===== src/rtl/divider_taint_track_bitwise_pkg.sv =====
// Shared definitions for the constant-time taint-tracking divider.
package divider_taint_track_bitwise_pkg;

   // Control FSM states.
   typedef enum logic [1:0] {
      StIdle = 2'd0,
      StIter = 2'd1,
      StDone = 2'd2
   } state_e;

   // Iteration counter width; kept at least one bit for degenerate widths.
   function automatic int unsigned cnt_width(input int unsigned width);
      return (width > 1) ? $clog2(width) : 1;
   endfunction

endpackage


===== src/rtl/divider_taint_track_bitwise_datapath.sv =====
// Restoring-division datapath: remainder/quotient/divisor registers, the trial
// subtractor evaluated every cycle, the result registers and the data taint bit.
module divider_taint_track_bitwise_datapath #(
   parameter int unsigned WIDTH = 4
) (
   input  logic             clk,
   input  logic             rst,
   input  logic             ld,
   input  logic             shift,
   input  logic             shift_t,
   input  logic             wr_out,
   input  logic             wr_out_t,
   input  logic [WIDTH-1:0] dividend,
   input  logic             dividend_t,
   input  logic [WIDTH-1:0] divisor,
   input  logic             divisor_t,
   output logic [WIDTH-1:0] quotient,
   output logic [WIDTH-1:0] remainder,
   output logic             res_t
);

   // The working remainder never exceeds the divisor, so WIDTH bits hold it;
   // the extra bit only exists on the shifted value feeding the subtractor.
   logic [WIDTH-1:0] rem_q, q_q, div_q;
   logic [WIDTH-1:0] quot_out_q, rem_out_q;
   logic             data_t_q, res_t_q;
   logic [WIDTH:0]   rem_sh, trial;
   logic [WIDTH-1:0] q_sh, rem_nx, q_nx;

   // One restoring step; the subtraction is always performed so timing is flat.
   always_comb begin
      rem_sh = {rem_q, q_q[WIDTH-1]};
      q_sh   = q_q << 1;
      trial  = rem_sh - {1'b0, div_q};
      rem_nx = rem_sh[WIDTH-1:0];
      q_nx   = q_sh;
      if (!trial[WIDTH]) begin
         rem_nx = trial[WIDTH-1:0];
         q_nx   = q_sh | {{(WIDTH-1){1'b0}}, 1'b1};
      end
   end

   // Working registers, result registers and data taint.
   always_ff @(posedge clk) begin
      if (rst) begin
         rem_q      <= '0;
         q_q        <= '0;
         div_q      <= '0;
         data_t_q   <= 1'b0;
         quot_out_q <= '0;
         rem_out_q  <= '0;
         res_t_q    <= 1'b0;
      end else begin
         if (ld) begin
            div_q    <= divisor;
            rem_q    <= '0;
            q_q      <= dividend;
            data_t_q <= dividend_t | divisor_t;
         end else if (shift) begin
            rem_q <= rem_nx;
            q_q   <= q_nx;
         end
         // Results take the final step's values on the same edge it completes.
         if (wr_out) begin
            quot_out_q <= q_nx;
            rem_out_q  <= rem_nx;
            res_t_q    <= data_t_q | shift_t | wr_out_t;
         end
      end
   end

   assign quotient  = quot_out_q;
   assign remainder = rem_out_q;
   assign res_t     = res_t_q;

endmodule


===== src/rtl/divider_taint_track_bitwise.sv =====
// Constant-time sequential restoring divider with one taint bit per bus.
// Top holds the control FSM, iteration counter and control taint.
module divider_taint_track_bitwise
   import divider_taint_track_bitwise_pkg::*;
#(
   parameter int unsigned WIDTH = 4
) (
   input  logic             clk,
   input  logic             rst,
   input  logic             start,
   input  logic             start_t,
   input  logic [WIDTH-1:0] dividend,
   input  logic             dividend_t,
   input  logic [WIDTH-1:0] divisor,
   input  logic             divisor_t,
   output logic [WIDTH-1:0] quotient,
   output logic             quotient_t,
   output logic [WIDTH-1:0] remainder,
   output logic             remainder_t,
   output logic             quotientDone,
   output logic             quotientDone_t
);

   localparam int unsigned CntW = cnt_width(WIDTH);
   localparam logic [CntW-1:0] CntLast = CntW'(WIDTH - 1);

   state_e          state_q, state_d;
   logic [CntW-1:0] cnt_q, cnt_d;
   logic            ctrl_t_q, ctrl_t_d;
   logic            ld, ld_t, shift, shift_t, wr_out, wr_out_t;
   logic            res_t;

   // Control signal taints: loading follows start_t, everything after follows ctrlT.
   assign ld_t     = start_t;
   assign shift_t  = ctrl_t_q;
   assign wr_out_t = ctrl_t_q;

   // State, counter and control taint registers.
   always_ff @(posedge clk) begin
      if (rst) begin
         state_q  <= StIdle;
         cnt_q    <= '0;
         ctrl_t_q <= 1'b0;
      end else begin
         state_q  <= state_d;
         cnt_q    <= cnt_d;
         ctrl_t_q <= ctrl_t_d;
      end
   end

   // Next-state and control decode; the iteration count never depends on operands.
   always_comb begin
      state_d  = state_q;
      cnt_d    = cnt_q;
      ctrl_t_d = ctrl_t_q;
      ld       = 1'b0;
      shift    = 1'b0;
      wr_out   = 1'b0;
      unique case (state_q)
         StIdle, StDone: begin
            if (start) begin
               ld       = 1'b1;
               state_d  = StIter;
               cnt_d    = '0;
               ctrl_t_d = ld_t;
            end else begin
               if (state_q == StDone) state_d = StIdle;
               // A tainted start line makes "did an op begin" secret.
               if (start_t) ctrl_t_d = 1'b1;
            end
         end
         StIter: begin
            shift = 1'b1;
            if (cnt_q == CntLast) begin
               wr_out  = 1'b1;
               state_d = StDone;
            end else begin
               cnt_d = cnt_q + 1'b1;
            end
         end
         default: state_d = StIdle;
      endcase
   end

   divider_taint_track_bitwise_datapath #(
      .WIDTH(WIDTH)
   ) u_datapath (
      .clk        (clk),
      .rst        (rst),
      .ld         (ld),
      .shift      (shift),
      .shift_t    (shift_t),
      .wr_out     (wr_out),
      .wr_out_t   (wr_out_t),
      .dividend   (dividend),
      .dividend_t (dividend_t),
      .divisor    (divisor),
      .divisor_t  (divisor_t),
      .quotient   (quotient),
      .remainder  (remainder),
      .res_t      (res_t)
   );

   assign quotient_t     = res_t;
   assign remainder_t    = res_t;
   assign quotientDone   = (state_q == StDone);
   assign quotientDone_t = ctrl_t_q;

endmodule


===== config.mk =====
export PLATFORM = asap7
export DESIGN_NAME = divider_taint_track_bitwise
export DESIGN_NICKNAME = d
export VERILOG_FILES = /design/src/rtl/divider_taint_track_bitwise_pkg.sv /design/src/rtl/divider_taint_track_bitwise_datapath.sv /design/src/rtl/divider_taint_track_bitwise.sv
export SDC_FILE = /design/constraint.sdc
export NUM_CORES = 1
export LEC_CHECK = 0
export BUFFER_PORTS_ARGS = -buffer_cell BUFx3_ASAP7_75t_R
export CORE_UTILIZATION = 46
export CORNER = TC
export CTS_CLUSTER_DIAMETER = 30
export DETAILED_ROUTE_END_ITERATION = 10
export GPL_TIMING_DRIVEN = 0
export HOLD_SLACK_MARGIN = 8.0
export PLACE_DENSITY = 0.76
export SYNTH_ARGS = -nofsm -noshare
export SYNTH_HDL_FRONTEND = slang
export SYNTH_HIERARCHICAL = 1
export SYNTH_MINIMUM_KEEP_SIZE = 0
export SYNTH_SLANG_ARGS = --single-unit

===== constraint.sdc =====
# times in ps, capacitances in fF
create_clock -name clk -period 470 [get_ports clk]
set_input_delay 94 -clock clk [delete_from_list [all_inputs] [get_ports clk]]
set_output_delay 94 -clock clk [all_outputs]
set_load 1 [all_outputs]

# After elaboration in Yosys (flattened, before gate mapping)
# Index checks and enable logic that the tools add are counted.
classes:
  add_sub_neg: 2
  n_eq_ne: 7
  muxes: 18
  bitwise: 3
  n_reduce_logical: 9
ops:
  columns: ["cell", "count"]
  rows:
  - ["2-to-1 mux 4 bit", 3]
  - ["2-to-1 mux 2 bit", 5]
  - ["2-to-1 mux 1 bit", 8]
  - ["case mux 2 bit (2 select lines)", 2]
  - ["inequality test 2 bit (second input constant)", 3]
  - ["nonzero test 2 bit", 3]
  - ["subtractor 5 x 4 -> 5 bit", 1]
  - ["== test 2 bit (second input constant)", 2]
  - ["AND reduction 2 bit", 2]
  - ["OR reduction 2 bit", 2]
  - ["inequality test 3 bit (second input constant)", 1]
  - ["bitwise OR 1 bit", 3]
  - ["AND reduction 3 bit", 1]
  - ["adder 2 x 1 -> 2 bit (second input constant)", 1]
  - ["== test 2 x 1 -> 1 bit (second input constant)", 1]
  - ["logical NOT 2 bit", 1]
totals:
  register_bits: 27
  inputBits: 14
  wordCells: 49

# Depth between registers and ports, before layout
# Gate-level depths: netlist of the first run.
depth:
  depth_word: 4
  depth_mapped: 8
  mapped_depth_nobuf: 8

# Modules after synthesis
# The synthesis of the first run kept the hierarchy.
modules_own_cells:
  columns: ["mod", "n_inst", "cells_per_inst", "area_per_inst_um2"]
  rows:
  - ["divider_taint_track_bitwise_datapath", 1, 140, 17.627]
  - ["divider_taint_track_bitwise", 1, 29, 3.660]

# Least setup slack after synthesis of the first run
# Ideal clock, no wire load.
synth_path:
  kind: "register to register"
  from: "reg u_datapath.div_q[0]"
  to: "reg u_datapath.rem_q[3]"
  setup_time_ps: 21.6
  t_arrival_ps: 279.1
  required_time_ps: 448.4
  setup_slack_ps: 169.3
  path_stages_with_launch: 9
  n_path_buf: 0
  synth_period_minus_slack_ps: 300.7
  path_cell_list: "DFFHQNx1 -> INVx1 -> AND2x2 -> FAx1 -> FAx1 -> XOR2x2 -> XNOR2x2 -> AND2x2 -> AOI211x1"
synth_between:
  elab_chain_len: 2
synth_rtl:
  columns: ["item", "line_no", "text"]
  rows:
  - ["start, declared", "divider_taint_track_bitwise_datapath.sv:24", "logic [WIDTH-1:0] rem_q, q_q, div_q;"]
  - ["start signal, assigned", "divider_taint_track_bitwise_datapath.sv:55", "div_q <= divisor;"]
  - ["subtractor 5 x 4 -> 5 bit", "divider_taint_track_bitwise_datapath.sv:34", "trial = rem_sh - {1'b0, div_q};"]
  - ["2-to-1 mux 4 bit", "divider_taint_track_bitwise_datapath.sv:37", "if (!trial[WIDTH]) begin"]
  - ["end signal, assigned", "divider_taint_track_bitwise_datapath.sv:60", "rem_q <= rem_nx;"]
  - ["end, declared", "divider_taint_track_bitwise_datapath.sv:24", null]
# No other way between the ends.
# A chain may end at the register's enable or synchronous reset.

# Final worst setup path of the first run
layout_path:
  from: "reg u_datapath.div_q[0]"
  to: "reg u_datapath.rem_q[2]"
# The elaborated chain is that of the path after synthesis.

==> results of run 1 <==
metrics by stage:
| step | hold WS (ps) | power (uW) |
|---|---|---|
| floorplan | 64.59 | 108.5 |
| global placement | 66.82 | 114.6 |
| detailed placement | 66.36 | 115.4 |
| CTS | 56.12 | 141.5 |
| global route | 52.54 | 145.3 |
| finish | 56.38 | 141.2 |
registers in the layout, indices dropped and copies added (netlist names):
register and count:
quotientDone_t 1, cnt_q 2, u_datapath/rem_q 4, u_datapath/div_q 4
u_datapath/res_t 1, u_datapath/q_q 4, u_datapath/quotient 4, u_datapath/remainder 4
u_datapath/data_t_q 1, state_q 2
metal layers:
| metal | global-route usage | vias to the layer above |
|---|---|---|
| M7 | 0 | - |
| M6 | 0 | 0 |
| M5 | 0.02301 | 0 |
| M4 | 0.01609 | 15 |
| M3 | 0.1340 | 73 |
| M2 | 0.1409 | 849 |
| M1 | - | 640 |
path summary, 6_finish.rpt:
check | from | to | cells past startpoint
worst min register to register | u_datapath/remainder[1]$_SDFFE_PP0P_ | u_datapath/remainder[1]$_SDFFE_PP0P_ | 2
worst max register to register | u_datapath/div_q[0]$_SDFFE_PP0P_ | u_datapath/rem_q[2]$_SDFFE_PP0P_ | 8
worst max-delay path | u_datapath/div_q[0]$_SDFFE_PP0P_ | u_datapath/rem_q[2]$_SDFFE_PP0P_ | 8
worst min-delay path | rst | cnt_q[1]$_SDFFE_PP0P_ | 2
power by group through the flow:
stage	clock, uW	sequential (uW)	combinational [uW]
2_1_floorplan	0	78.4	30.1
3_3_place_gp	0	78.8	35.8
3_5_place_dp	0	78.9	36.5
4_1_cts	29.1	75.8	36.6
5_1_grt	31.1	76.1	38.2
6_report	28.9	75.7	36.5
logic make-up after synthesis:
family / count (synthesis) / synth area share
adders and majority gates: 3 / 0.02534
xor gates and xnor gates: 2 / 0.01507
buffers and inverters: 38 / 0.09932
and+or+nand+nor: 53 / 0.2349
AOI/OAI and AO/OA: 46 / 0.2555
DFF: 27 / 0.3699
final cells by class:
class / count / share of cell area
multi-input combinational: 104 / 0.4490
timing repair buffer: 25 / 0.08691
tap: 48 / 0.05562
inverter: 29 / 0.05214
sequential: 27 / 0.3129
clock buffer: 4 / 0.01159
buffer: 9 / 0.03187
worst max-delay path, delay by kind of cell (launching register included):
| kind | cells | cell delay [ps] |
|---|---|---|
| AO/OA/AOI/OAI | 3 | 110 |
| adder cells (fa/ha/maj) | 1 | 33 |
| buffers and inverters | 2 | 45 |
| flip-flops | 1 | 71 |
| AND/OR/NAND/NOR | 2 | 55 |
cell usage after synthesis:
cell type,count
OA211x2,15
XOR2x2,1
AND4x1,7
OR3x2,1
AO21x1,9
MAJx2,1
OR4x1,2
OR3x1,4
OR2x2,1
DFFHQNx1,27
AND2x6,1
AND3x1,5
AOI211x1,5
OA21x2,6
AND2x2,11
AO32x1,2
AND5x1,3
XNOR2x2,1
OR5x2,1
INVx3,1
BUFx6f,2
OA22x2,1
OAI21x1,2
AOI21x1,3
FAx1,2
NAND2x1,12
BUFx2,7
INVx2,1
AO221x1,2
NOR2x1,5
INVx1,27
AO221x2,1
==> summary.md, run 1 <==
| Metric | Value |
|---|---|
| Status | `complete, no violations` |
| Setup Crit Path Kind | `flop to flop` |
| Max Cap Viol | `0` |
| Slowest-stage cell, CP | `DFFHQNx1` |
| Clock buffer depth | `2` |
| Synth top area share | `0.3699` |
| Net Switching | `42.54 uW` |
| Hold crit path type | `input port to flop` |
| Nets | `215` |
| I/O Buffers | `25` |
| FMAX | `3.061 GHz` |
| Worst path arrival time | `367 ps` |
| Share of cells above drive strength 1 | `0.4091` |
| Final period util | `0.6950` |
| Die Y | `8.802 um` |
| Clock Skews | `4.718 ps` |
| Clk pwr share | `0.205` |
| Clock root cell | `BUFx2` |
| Worst-Margin Slew | `82.22 ps` |
| Reg2Reg Setup Slack | `143 ps` |
| Tot GR Track Use | `0.06503` |
| Crit path time final | `326.7 ps` |
| Internal power | `98.62 uW` |
| Syn Inst Count | `169` |
| Logic gate share of total power | `0.259` |
| Non-Filler Instances | `246` |
| Worst path cell trace | `INVx1 -> AND2x2 -> FAx1 -> AO21x1 -> AO221x1 -> BUFx6f -> NAND2x1 -> AO221x2` |
| Num CTS Buffers | `3` |
| Fillers | `235` |
| Vias per cell | `6.411` |
| Reg area | `7.873 sq um` |
| Global placer's final weighted congestion | `0.4839` |
| CTS HTree Levels | `1` |
| Post-CTS setup buffer count | `0` |
| Placed Instances | `242` |
| Post-route antenna net violation count | `0` |
| Crit path required time | `511 ps` |
| Post_cts resized | `0` |
| DP HPWL | `308.8 um` |
| Register bit total from synthesis | `27` |
| CORE AREA | `43.74 sq um` |
| Design area | `25.17 sq um` |
| Num Clock Sinks | `27` |
| Syn avg cell area | `0.1260 sq um` |
| DR pass1 iterations | `3` |
| Drt drc | `0` |
| Multi-input logic area | `11.30 sq um` |
| Final Setup Violations | `0` |
| Synthesized area | `21.29 sq um` |
| CTS hold repair buffers | `0` |
| Pre-CTS setup slack | `148.1 ps` |
| Pwr Density | `5610 nW/um^2` |
| Synthesis-to-layout area growth | `18.22%` |
| RSZ-0062 raised after global routing | `no` |
| Final Hold Vio Count | `0` |
| Post-synthesis sequential area ratio | `0.3699` |
| Synth area leader | `DFFHQNx1` |
| PnR worst setup slack | `143.3 ps` |
| Crit path max fanout | `9` |
| Largest net degree at the start of global routing | `15` |
| DP Area | `24.87 sq um` |
| N_diodes | `0` |
| Lkg Pwr | `0.02289 uW` |
| DRT iter0 DRCs | `85` |
| # rows | `24` |
| Peak supply drop | `1.344 mV` |
| CP endpoint kind | `flop` |
| Synth cell types | `32` |
| CTS tree | `built` |
| Setup_tns | `0 ps` |
| Ports | `26` |
| Die width | `8.802 um` |
| WL per Instance | `1.577 um` |
| Routed wire length | `388 um` |
| Slew Limit Headroom | `0.7430` |
| First-pass GRT wire length | `658 um` |
| Starting Density | `0.4867` |
| Fin. max-slew vios | `0` |
| WL M4 | `28 um` |
| WL M2 | `152 um` |
| Synthesized Nets | `185` |
| Top post-synthesis cells by area | `DFFHQNx1 37%, OA211x2 8.2%, INVx1 5.5%` |
| Clock transition at path regs | `44 ps` |
| M3 WL | `193 um` |
| Slowest Stage Delay on Critical Path | `71 ps` |
| Vias in the first global route | `1537` |
| Sequential share of power | `0.536` |
| Global route overflow | `0` |
| Top Metal Used | `M5` |
| Critical Path Start Type | `flop` |
| Most frequent cells in the layout | `27 x INVx1, 27 x DFFHQNx1, 25 x BUFx3, 15 x OA211x2, 12 x NAND2x1` |
| Final core utilization | `0.5753` |
| Synth Warn # | `33` |
| DR vias | `1577` |
| Die area | `77.48 sq um` |
| Switch share | `0.3013` |
| Worst-Skew Late Latency | `51 ps` |
No activity file was read; power rests on OpenSTA's default activity.
==> run 2, diff against run 1 <==
==> constraint.sdc (replaced) <==
# times in ps, capacitances in fF
create_clock -name clk -period 315 [get_ports clk]
set_input_delay 63 -clock clk [delete_from_list [all_inputs] [get_ports clk]]
set_output_delay 63 -clock clk [all_outputs]
set_load 1 [all_outputs]
==> summary.md, run 2 (same netlist as run 1, synthesis figures left out) <==
| Metric | Value |
|---|---|
| Status | `complete, no violations` |
| Setup_tns | `0 ps (unchanged)` |
| Crit path time final | `308.3 ps (-18.32 ps)` |
| Num CTS Buffers | `3 (unchanged)` |
| RR Startpoint | `u_datapath/div_q[0]$_SDFFE_PP0P_` |
| Slowest-stage cell, CP | `DFFHQNx1` |
| Tot GR Track Use | `0.06522 (+0.0001882)` |
| Fin. max-slew vios | `0 (unchanged)` |
| DP HPWL | `308.8 um (unchanged)` |
| CORE AREA | `43.74 sq um (unchanged)` |
| I/O Buffers | `25 (unchanged)` |
| DR pass1 iterations | `2 (-1)` |
| Worst path arrival time | `351 ps (-16 ps)` |
| Sequential share of power | `0.521 (-0.015)` |
| DR vias | `1619 (+2.7%)` |
| First-pass GRT wire length | `660 um (+0.30%)` |
| CTS tree | `built` |
| Net Switching | `66.93 uW (+57%)` |
| Final Hold Vio Count | `0 (unchanged)` |
| Post-route antenna net violation count | `0 (unchanged)` |
| Clock transition at path regs | `47 ps (+3 ps)` |
| Starting Density | `0.4867 (unchanged)` |
| Hold Path End | `u_datapath/q_q[0]$_SDFFE_PP0P_` |
| Lkg Pwr | `0.02369 uW (+3.5%)` |
| Most frequent cells in the layout | `28 x BUFx3, 27 x INVx1, 27 x DFFHQNx1, 15 x OA211x2, 12 x BUFx2` |
| Vias per cell | `6.450 (+0.62%)` |
| R2R depth | `8 (unchanged)` |
| Vias in the first global route | `1546 (+0.59%)` |
| Clock buffer depth | `2 (unchanged)` |
| Nets | `220 (+2.3%)` |
| Num Clock Sinks | `27 (unchanged)` |
| CTS HTree Levels | `1 (unchanged)` |
| Reg2Reg Setup Slack | `7 ps (-137 ps)` |
| Largest net degree at the start of global routing | `15 (unchanged)` |
| Clock root cell | `BUFx2` |
| R2r endpoint | `u_datapath/remainder[0]$_SDFFE_PP0P_` |
| Critical Path Start Type | `flop` |
| Min-delay src | `dividend[0]` |
| Top delay family on crit path | `simple AND/OR/NAND/NOR gates` |
| Worst-Margin Slew | `87.88 ps (+5.653 ps)` |
| Global placer's final weighted congestion | `0.4839 (unchanged)` |
| Most common cell after layout, fill and taps aside | `BUFx3` |
| Peak supply drop | `2.087 mV (+55%)` |
| RSZ-0062 raised after global routing | `yes` |
| Logic gate share of total power | `0.277 (+0.018)` |
| CTS hold repair buffers | `0 (unchanged)` |
| DRT iter0 DRCs | `88 (+3.5%)` |
| Global route overflow | `0 (unchanged)` |
| Hold crit path type | `input port to flop` |
| Clk pwr share | `0.202 (-0.003)` |
| N_diodes | `0 (unchanged)` |
| Crit path required time | `358 ps (-153 ps)` |
| Internal power | `149.5 uW (+52%)` |
| Crit path max fanout | `5 (-4)` |
| WP buf/inv | `2 (unchanged)` |
| Ports | `26 (unchanged)` |
| Final period util | `0.9788 (+0.2838)` |
| Clock Skews | `5.519 ps (+0.8009 ps)` |
| FMAX | `3.243 GHz (+5.9%)` |
| Synthesis-to-layout area growth | `22.26%` |
| Setup Crit Path Kind | `flop to flop` |
| CP endpoint kind | `flop` |
| Drt drc | `0 (unchanged)` |
| Pwr Density | `8316 nW/um^2 (+48%)` |
| Worst-Skew Late Latency | `52 ps (about the same)` |
| Die area | `77.48 sq um (unchanged)` |
| Hold_ws | `25.23 ps (-31.14 ps)` |
| Switch share | `0.3093 (+0.007945)` |
| WL per Instance | `1.645 um (+4.3%)` |
| Die width | `8.802 um (unchanged)` |
| Final Setup Violations | `0 (unchanged)` |
| Worst path cell trace | `INVx1 -> AND2x2 -> FAx1 -> AO21x1 -> AO221x1 -> BUFx6f -> AND5x1 -> OR4x1` |
| Share of cells above drive strength 1 | `0.4335 (+0.02441)` |
| Hold Crit Depth | `2 (unchanged)` |
| Routed wire length | `413 um (+6.4%)` |
| Slowest Stage Delay on Critical Path | `63 ps (-8 ps)` |
| # rows | `24 (unchanged)` |
| Die Y | `8.802 um (unchanged)` |
| Slew Limit Headroom | `0.7254 (-0.01766)` |
| CP Depth | `8 (unchanged)` |
| Fillers | `234 (-0.43%)` |
| Max Cap Viol | `0 (unchanged)` |
run 2: worst max path at each step:
stage                                           startpoint                                   end  slack, ps
after floorplan           u_datapath/div_q[0]$_SDFFE_PP0P_      u_datapath/rem_q[3]$_SDFFE_PP0P_         14
after global placement    u_datapath/div_q[0]$_SDFFE_PP0P_      u_datapath/rem_q[2]$_SDFFE_PP0P_         -2
after detailed placement  u_datapath/div_q[0]$_SDFFE_PP0P_      u_datapath/rem_q[2]$_SDFFE_PP0P_         -7
after CTS                 u_datapath/div_q[0]$_SDFFE_PP0P_      u_datapath/rem_q[2]$_SDFFE_PP0P_          5
after global routing      u_datapath/div_q[0]$_SDFFE_PP0P_  u_datapath/remainder[0]$_SDFFE_PP0P_         -2
final                     u_datapath/div_q[0]$_SDFFE_PP0P_  u_datapath/remainder[0]$_SDFFE_PP0P_          7
run 2: final cells by class:
class | count | area (sq um) | area share
Sequential cell | 27 | 7.873 | 0.3025
Timing Repair Buffer | 29 | 2.522 | 0.09692
Multi-Input combinational cell | 105 | 11.82 | 0.4543
Inverter | 29 | 1.312 | 0.05042
Clock buffer | 4 | 0.2916 | 0.01120
Buffer | 9 | 0.8019 | 0.03081
Tap cell | 48 | 1.400 | 0.05378
run 2: worst register-to-register path, stage delays in order (launching register included):
cell	delay, ps
DFFHQNx1	63
INVx1	15
AND2x2	24
FAx1	48
AO21x1	33
AO221x1	33
BUFx6f	24
AND5x1	41
OR4x1	18
run 2: what timing repair did:
item,in CTS,in global routing
gates cloned,0,2
gates resized for setup,0,3
endpoints found under the setup margin,4,4
pin swaps,0,7
setup buffers,1,2
run 2: routing by layer:
metal,vias to the layer above,GRT usage,wire (um)
M7,-,0,0
M6,0,0,0
M5,0,0.02301,14
M4,15,0.01609,34
M3,94,0.1344,205
M2,858,0.1414,159
M1,652,-,-
run 2: power groups by stage:
stage	registers, uW	logic (uW)	clock network (uW)
after CTS	113	55.2	43.5
after global placement	118	53.5	0
after floorplan	117	44.9	0
final	113	59.9	43.7
after global routing	113	62.5	47.0
after detailed placement	118	54.4	0
run 2: stage by stage:
step | instances | utilization | worst slack, ps | instance area (sq um) | power (uW)
floorplan | 169 | - | 14.29 | 21.29 | 161.8
global placement | 242 | 0.5687 | -1.559 | 24.87 | 171.0
detailed placement | 242 | 0.5687 | -6.865 | 24.87 | 172.2
CTS | 247 | 0.5773 | 4.501 | 25.25 | 211.5
global route | 251 | 0.5950 | -2.365 | 26.03 | 222.8
finish | 251 | 0.5950 | 6.664 | 26.03 | 216.4
==> run 3, diff against run 2 <==
--- a/config.mk
+++ b/config.mk
@@ -6,13 +6,13 @@
 export NUM_CORES = 1
 export LEC_CHECK = 0
 export BUFFER_PORTS_ARGS = -buffer_cell BUFx3_ASAP7_75t_R
-export CORE_UTILIZATION = 46
+export CORE_UTILIZATION = 45
 export CORNER = TC
 export CTS_CLUSTER_DIAMETER = 30
 export DETAILED_ROUTE_END_ITERATION = 10
 export GPL_TIMING_DRIVEN = 0
 export HOLD_SLACK_MARGIN = 8.0
-export PLACE_DENSITY = 0.76
+export PLACE_DENSITY = 0.75
 export SYNTH_ARGS = -nofsm -noshare
 export SYNTH_HDL_FRONTEND = slang
 export SYNTH_HIERARCHICAL = 1
==> summary.md, run 3 (same netlist as run 1, synthesis figures left out) <==
| Metric | Value |
|---|---|
| CTS HTree Levels | `1 (unchanged)` |
| Worst-Skew Late Latency | `54 ps (+2 ps)` |
| CTS tree | `built` |
| Design area | `25.73 sq um (-1.1%)` |
| Final period util | `0.9766 (-0.002211)` |
| Fin. max-slew vios | `0 (unchanged)` |
| CORE AREA | `45.93 sq um (+5.0%)` |
| Die area | `78.80 sq um (+1.7%)` |
| Worst path cell trace | `AND2x2 -> FAx1 -> AO21x1 -> AO221x1 -> BUFx6f -> AND5x1 -> AO221x2` |
| Num CTS Buffers | `3 (unchanged)` |
| Crit path max fanout | `9 (+4)` |
| Status | `complete, no violations` |
| M3 WL | `184 um (-10%)` |
| Crit path time final | `307.6 ps (-0.6965 ps)` |
| DP HPWL | `291.5 um (-5.6%)` |
| Slowest-stage cell, CP | `DFFHQNx1` |
| Setup crit start | `u_datapath/q_q[3]$_SDFFE_PP0P_` |
| Tot GR Track Use | `0.06131 (-0.003904)` |
| First-pass GRT wire length | `628 um (-4.8%)` |
| Peak supply drop | `2.336 mV (+12%)` |
| Worst path arrival time | `347 ps (-4 ps)` |
| Critical Path Start Type | `flop` |
| PnR worst setup slack | `7.360 ps (+0.6965 ps)` |
| Largest net degree at the start of global routing | `17 (+2)` |
| Clock buffer depth | `2 (unchanged)` |
| Clock transition at path regs | `51 ps (+4 ps)` |
| Final Hold Vio Count | `0 (unchanged)` |
| RR Startpoint | `u_datapath/q_q[3]$_SDFFE_PP0P_` |
| N_diodes | `0 (unchanged)` |
| DRT iter0 DRCs | `22 (-75%)` |
| WL M2 | `145 um (-8.8%)` |
| WL M4 | `33 um (-2.9%)` |
| Min-delay src | `rst` |
| Top Metal Used | `M5` |
| Vias in the first global route | `1502 (-2.8%)` |
| Lkg Pwr | `0.02373 uW (+0.16%)` |
| Die width | `8.877 um (+0.85%)` |
| Most frequent cells in the layout | `27 x INVx1, 27 x DFFHQNx1, 26 x BUFx3, 15 x OA211x2` |
| FMAX | `3.251 GHz (+0.23%)` |
| CP endpoint kind | `flop` |
| # rows | `25 (+4.2%)` |
| WL per Instance | `1.514 um (-8.0%)` |
| DR vias | `1566 (-3.3%)` |
| Pwr Density | `9412 nW/um^2 (+13%)` |
| Routed wire length | `377 um (-8.7%)` |
| DP Area | `24.93 sq um (+0.23%)` |
| Vias per cell | `6.289 (-2.5%)` |
| RSZ-0062 raised after global routing | `yes` |
| Crit path required time | `355 ps (-3 ps)` |
| Global placer's final weighted congestion | `0.4784 (-1.1%)` |
| Clock root cell | `BUFx2` |
| Setup Crit Path Kind | `flop to flop` |
| Synthesis-to-layout area growth | `20.89%` |
| Drt drc | `0 (unchanged)` |
| WP buf/inv | `1 (-1)` |
| Post-route antenna net violation count | `0 (unchanged)` |
| Ports | `26 (unchanged)` |
| Starting Density | `0.4635 (-0.02317)` |
| DR pass1 iterations | `4 (+2)` |
| Slowest Stage Delay on Critical Path | `70 ps (+7 ps)` |
| Clock Skews | `7.897 ps (+2.378 ps)` |
| Share of cells above drive strength 1 | `0.4171 (-0.01641)` |
| Hold crit path type | `input port to flop` |
| Final Setup Violations | `0 (unchanged)` |
| Die Y | `8.877 um (+0.85%)` |
| Global route overflow | `0 (unchanged)` |
| Top delay family on crit path | `compound AO/OA/AOI/OAI gates` |
| Slew Limit Headroom | `0.7507 (+0.02533)` |
| Pre-CTS setup slack | `-3.262 ps (+3.604 ps)` |
| Fillers | `247 (+5.6%)` |
| Nets | `216 (-1.8%)` |
| Num Clock Sinks | `27 (unchanged)` |
| I/O Buffers | `25 (unchanged)` |
| Max Cap Viol | `0 (unchanged)` |
| Worst-Margin Slew | `79.77 ps (-8.105 ps)` |
==> run 3: worst reg2reg max path, stage delays in order, from the launching register on <==
cell and delay, ps:
DFFHQNx1 70, AND2x2 30, FAx1 42, AO21x1 32
AO221x1 31, BUFx6f 23, AND5x1 42, AO221x2 24
==> run 3: power breakdown <==
part           internal (uW)  total (uW)  switching, uW  leakage, uW
logic                   27.5        55.9           28.4       0.0168
registers                107         113           5.45      0.00601
clock network           41.3        73.5           32.2     0.000921
total                    176         242           66.0       0.0237
==> run 3: area by class of cell <==
cell class                      count  area [sq um]  area share
Tap cell                           50         1.458     0.05666
Buffer                              9        0.8019     0.03116
Timing Repair Buffer               26         2.274     0.08839
Sequential cell                    27         7.873      0.3059
Multi-Input combinational cell    104         11.36      0.4414
Clock buffer                        4        0.6561     0.02550
Inverter                           29         1.312     0.05099
==> run 3: repair_timing <==
| item | in CTS | in global routing |
|---|---|---|
| setup buffers | 1 | 0 |
| hold buffers | 0 | 0 |
| setup endpoints to repair | 3 | 3 |
| resized for setup | 0 | 1 |
| endpoints found under the hold margin | 0 | 0 |
==> run 3: worst paths after layout <==
kind	endpoint	depth (start not counted)	slack, ps
setup reg to reg	u_datapath/rem_q[2]$_SDFFE_PP0P_	7	7
hold / removal	quotientDone_t$_SDFFE_PP0P_	2	22
hold reg to reg	u_datapath/remainder[3]$_SDFFE_PP0P_	2	66
setup / recovery	u_datapath/rem_q[2]$_SDFFE_PP0P_	7	7
==> run 3: routing by layer <==
metal	GRT usage	vias up
M3	0.1229	81
M7	0	-
M6	0	0
M1	-	642
M5	0.02436	0
M2	0.1330	828
M4	0.01744	15
==> run 3: stage by stage <==
step / std cells / hold WS (ps) / util / power, uW / TNS (ps)
final: 249 / 22.19 / 0.5603 / 242.2 / 0
after global routing: 249 / 19.52 / 0.5603 / 248.1 / -2.307
after CTS: 249 / 21.52 / 0.5590 / 242.1 / 0
after detailed placement: 244 / 67.86 / 0.5429 / 171.7 / -5.993
after global placement: 244 / 66.70 / 0.5429 / 170.9 / -1.010
after floorplan: 169 / 57.71 / - / 161.8 / 0
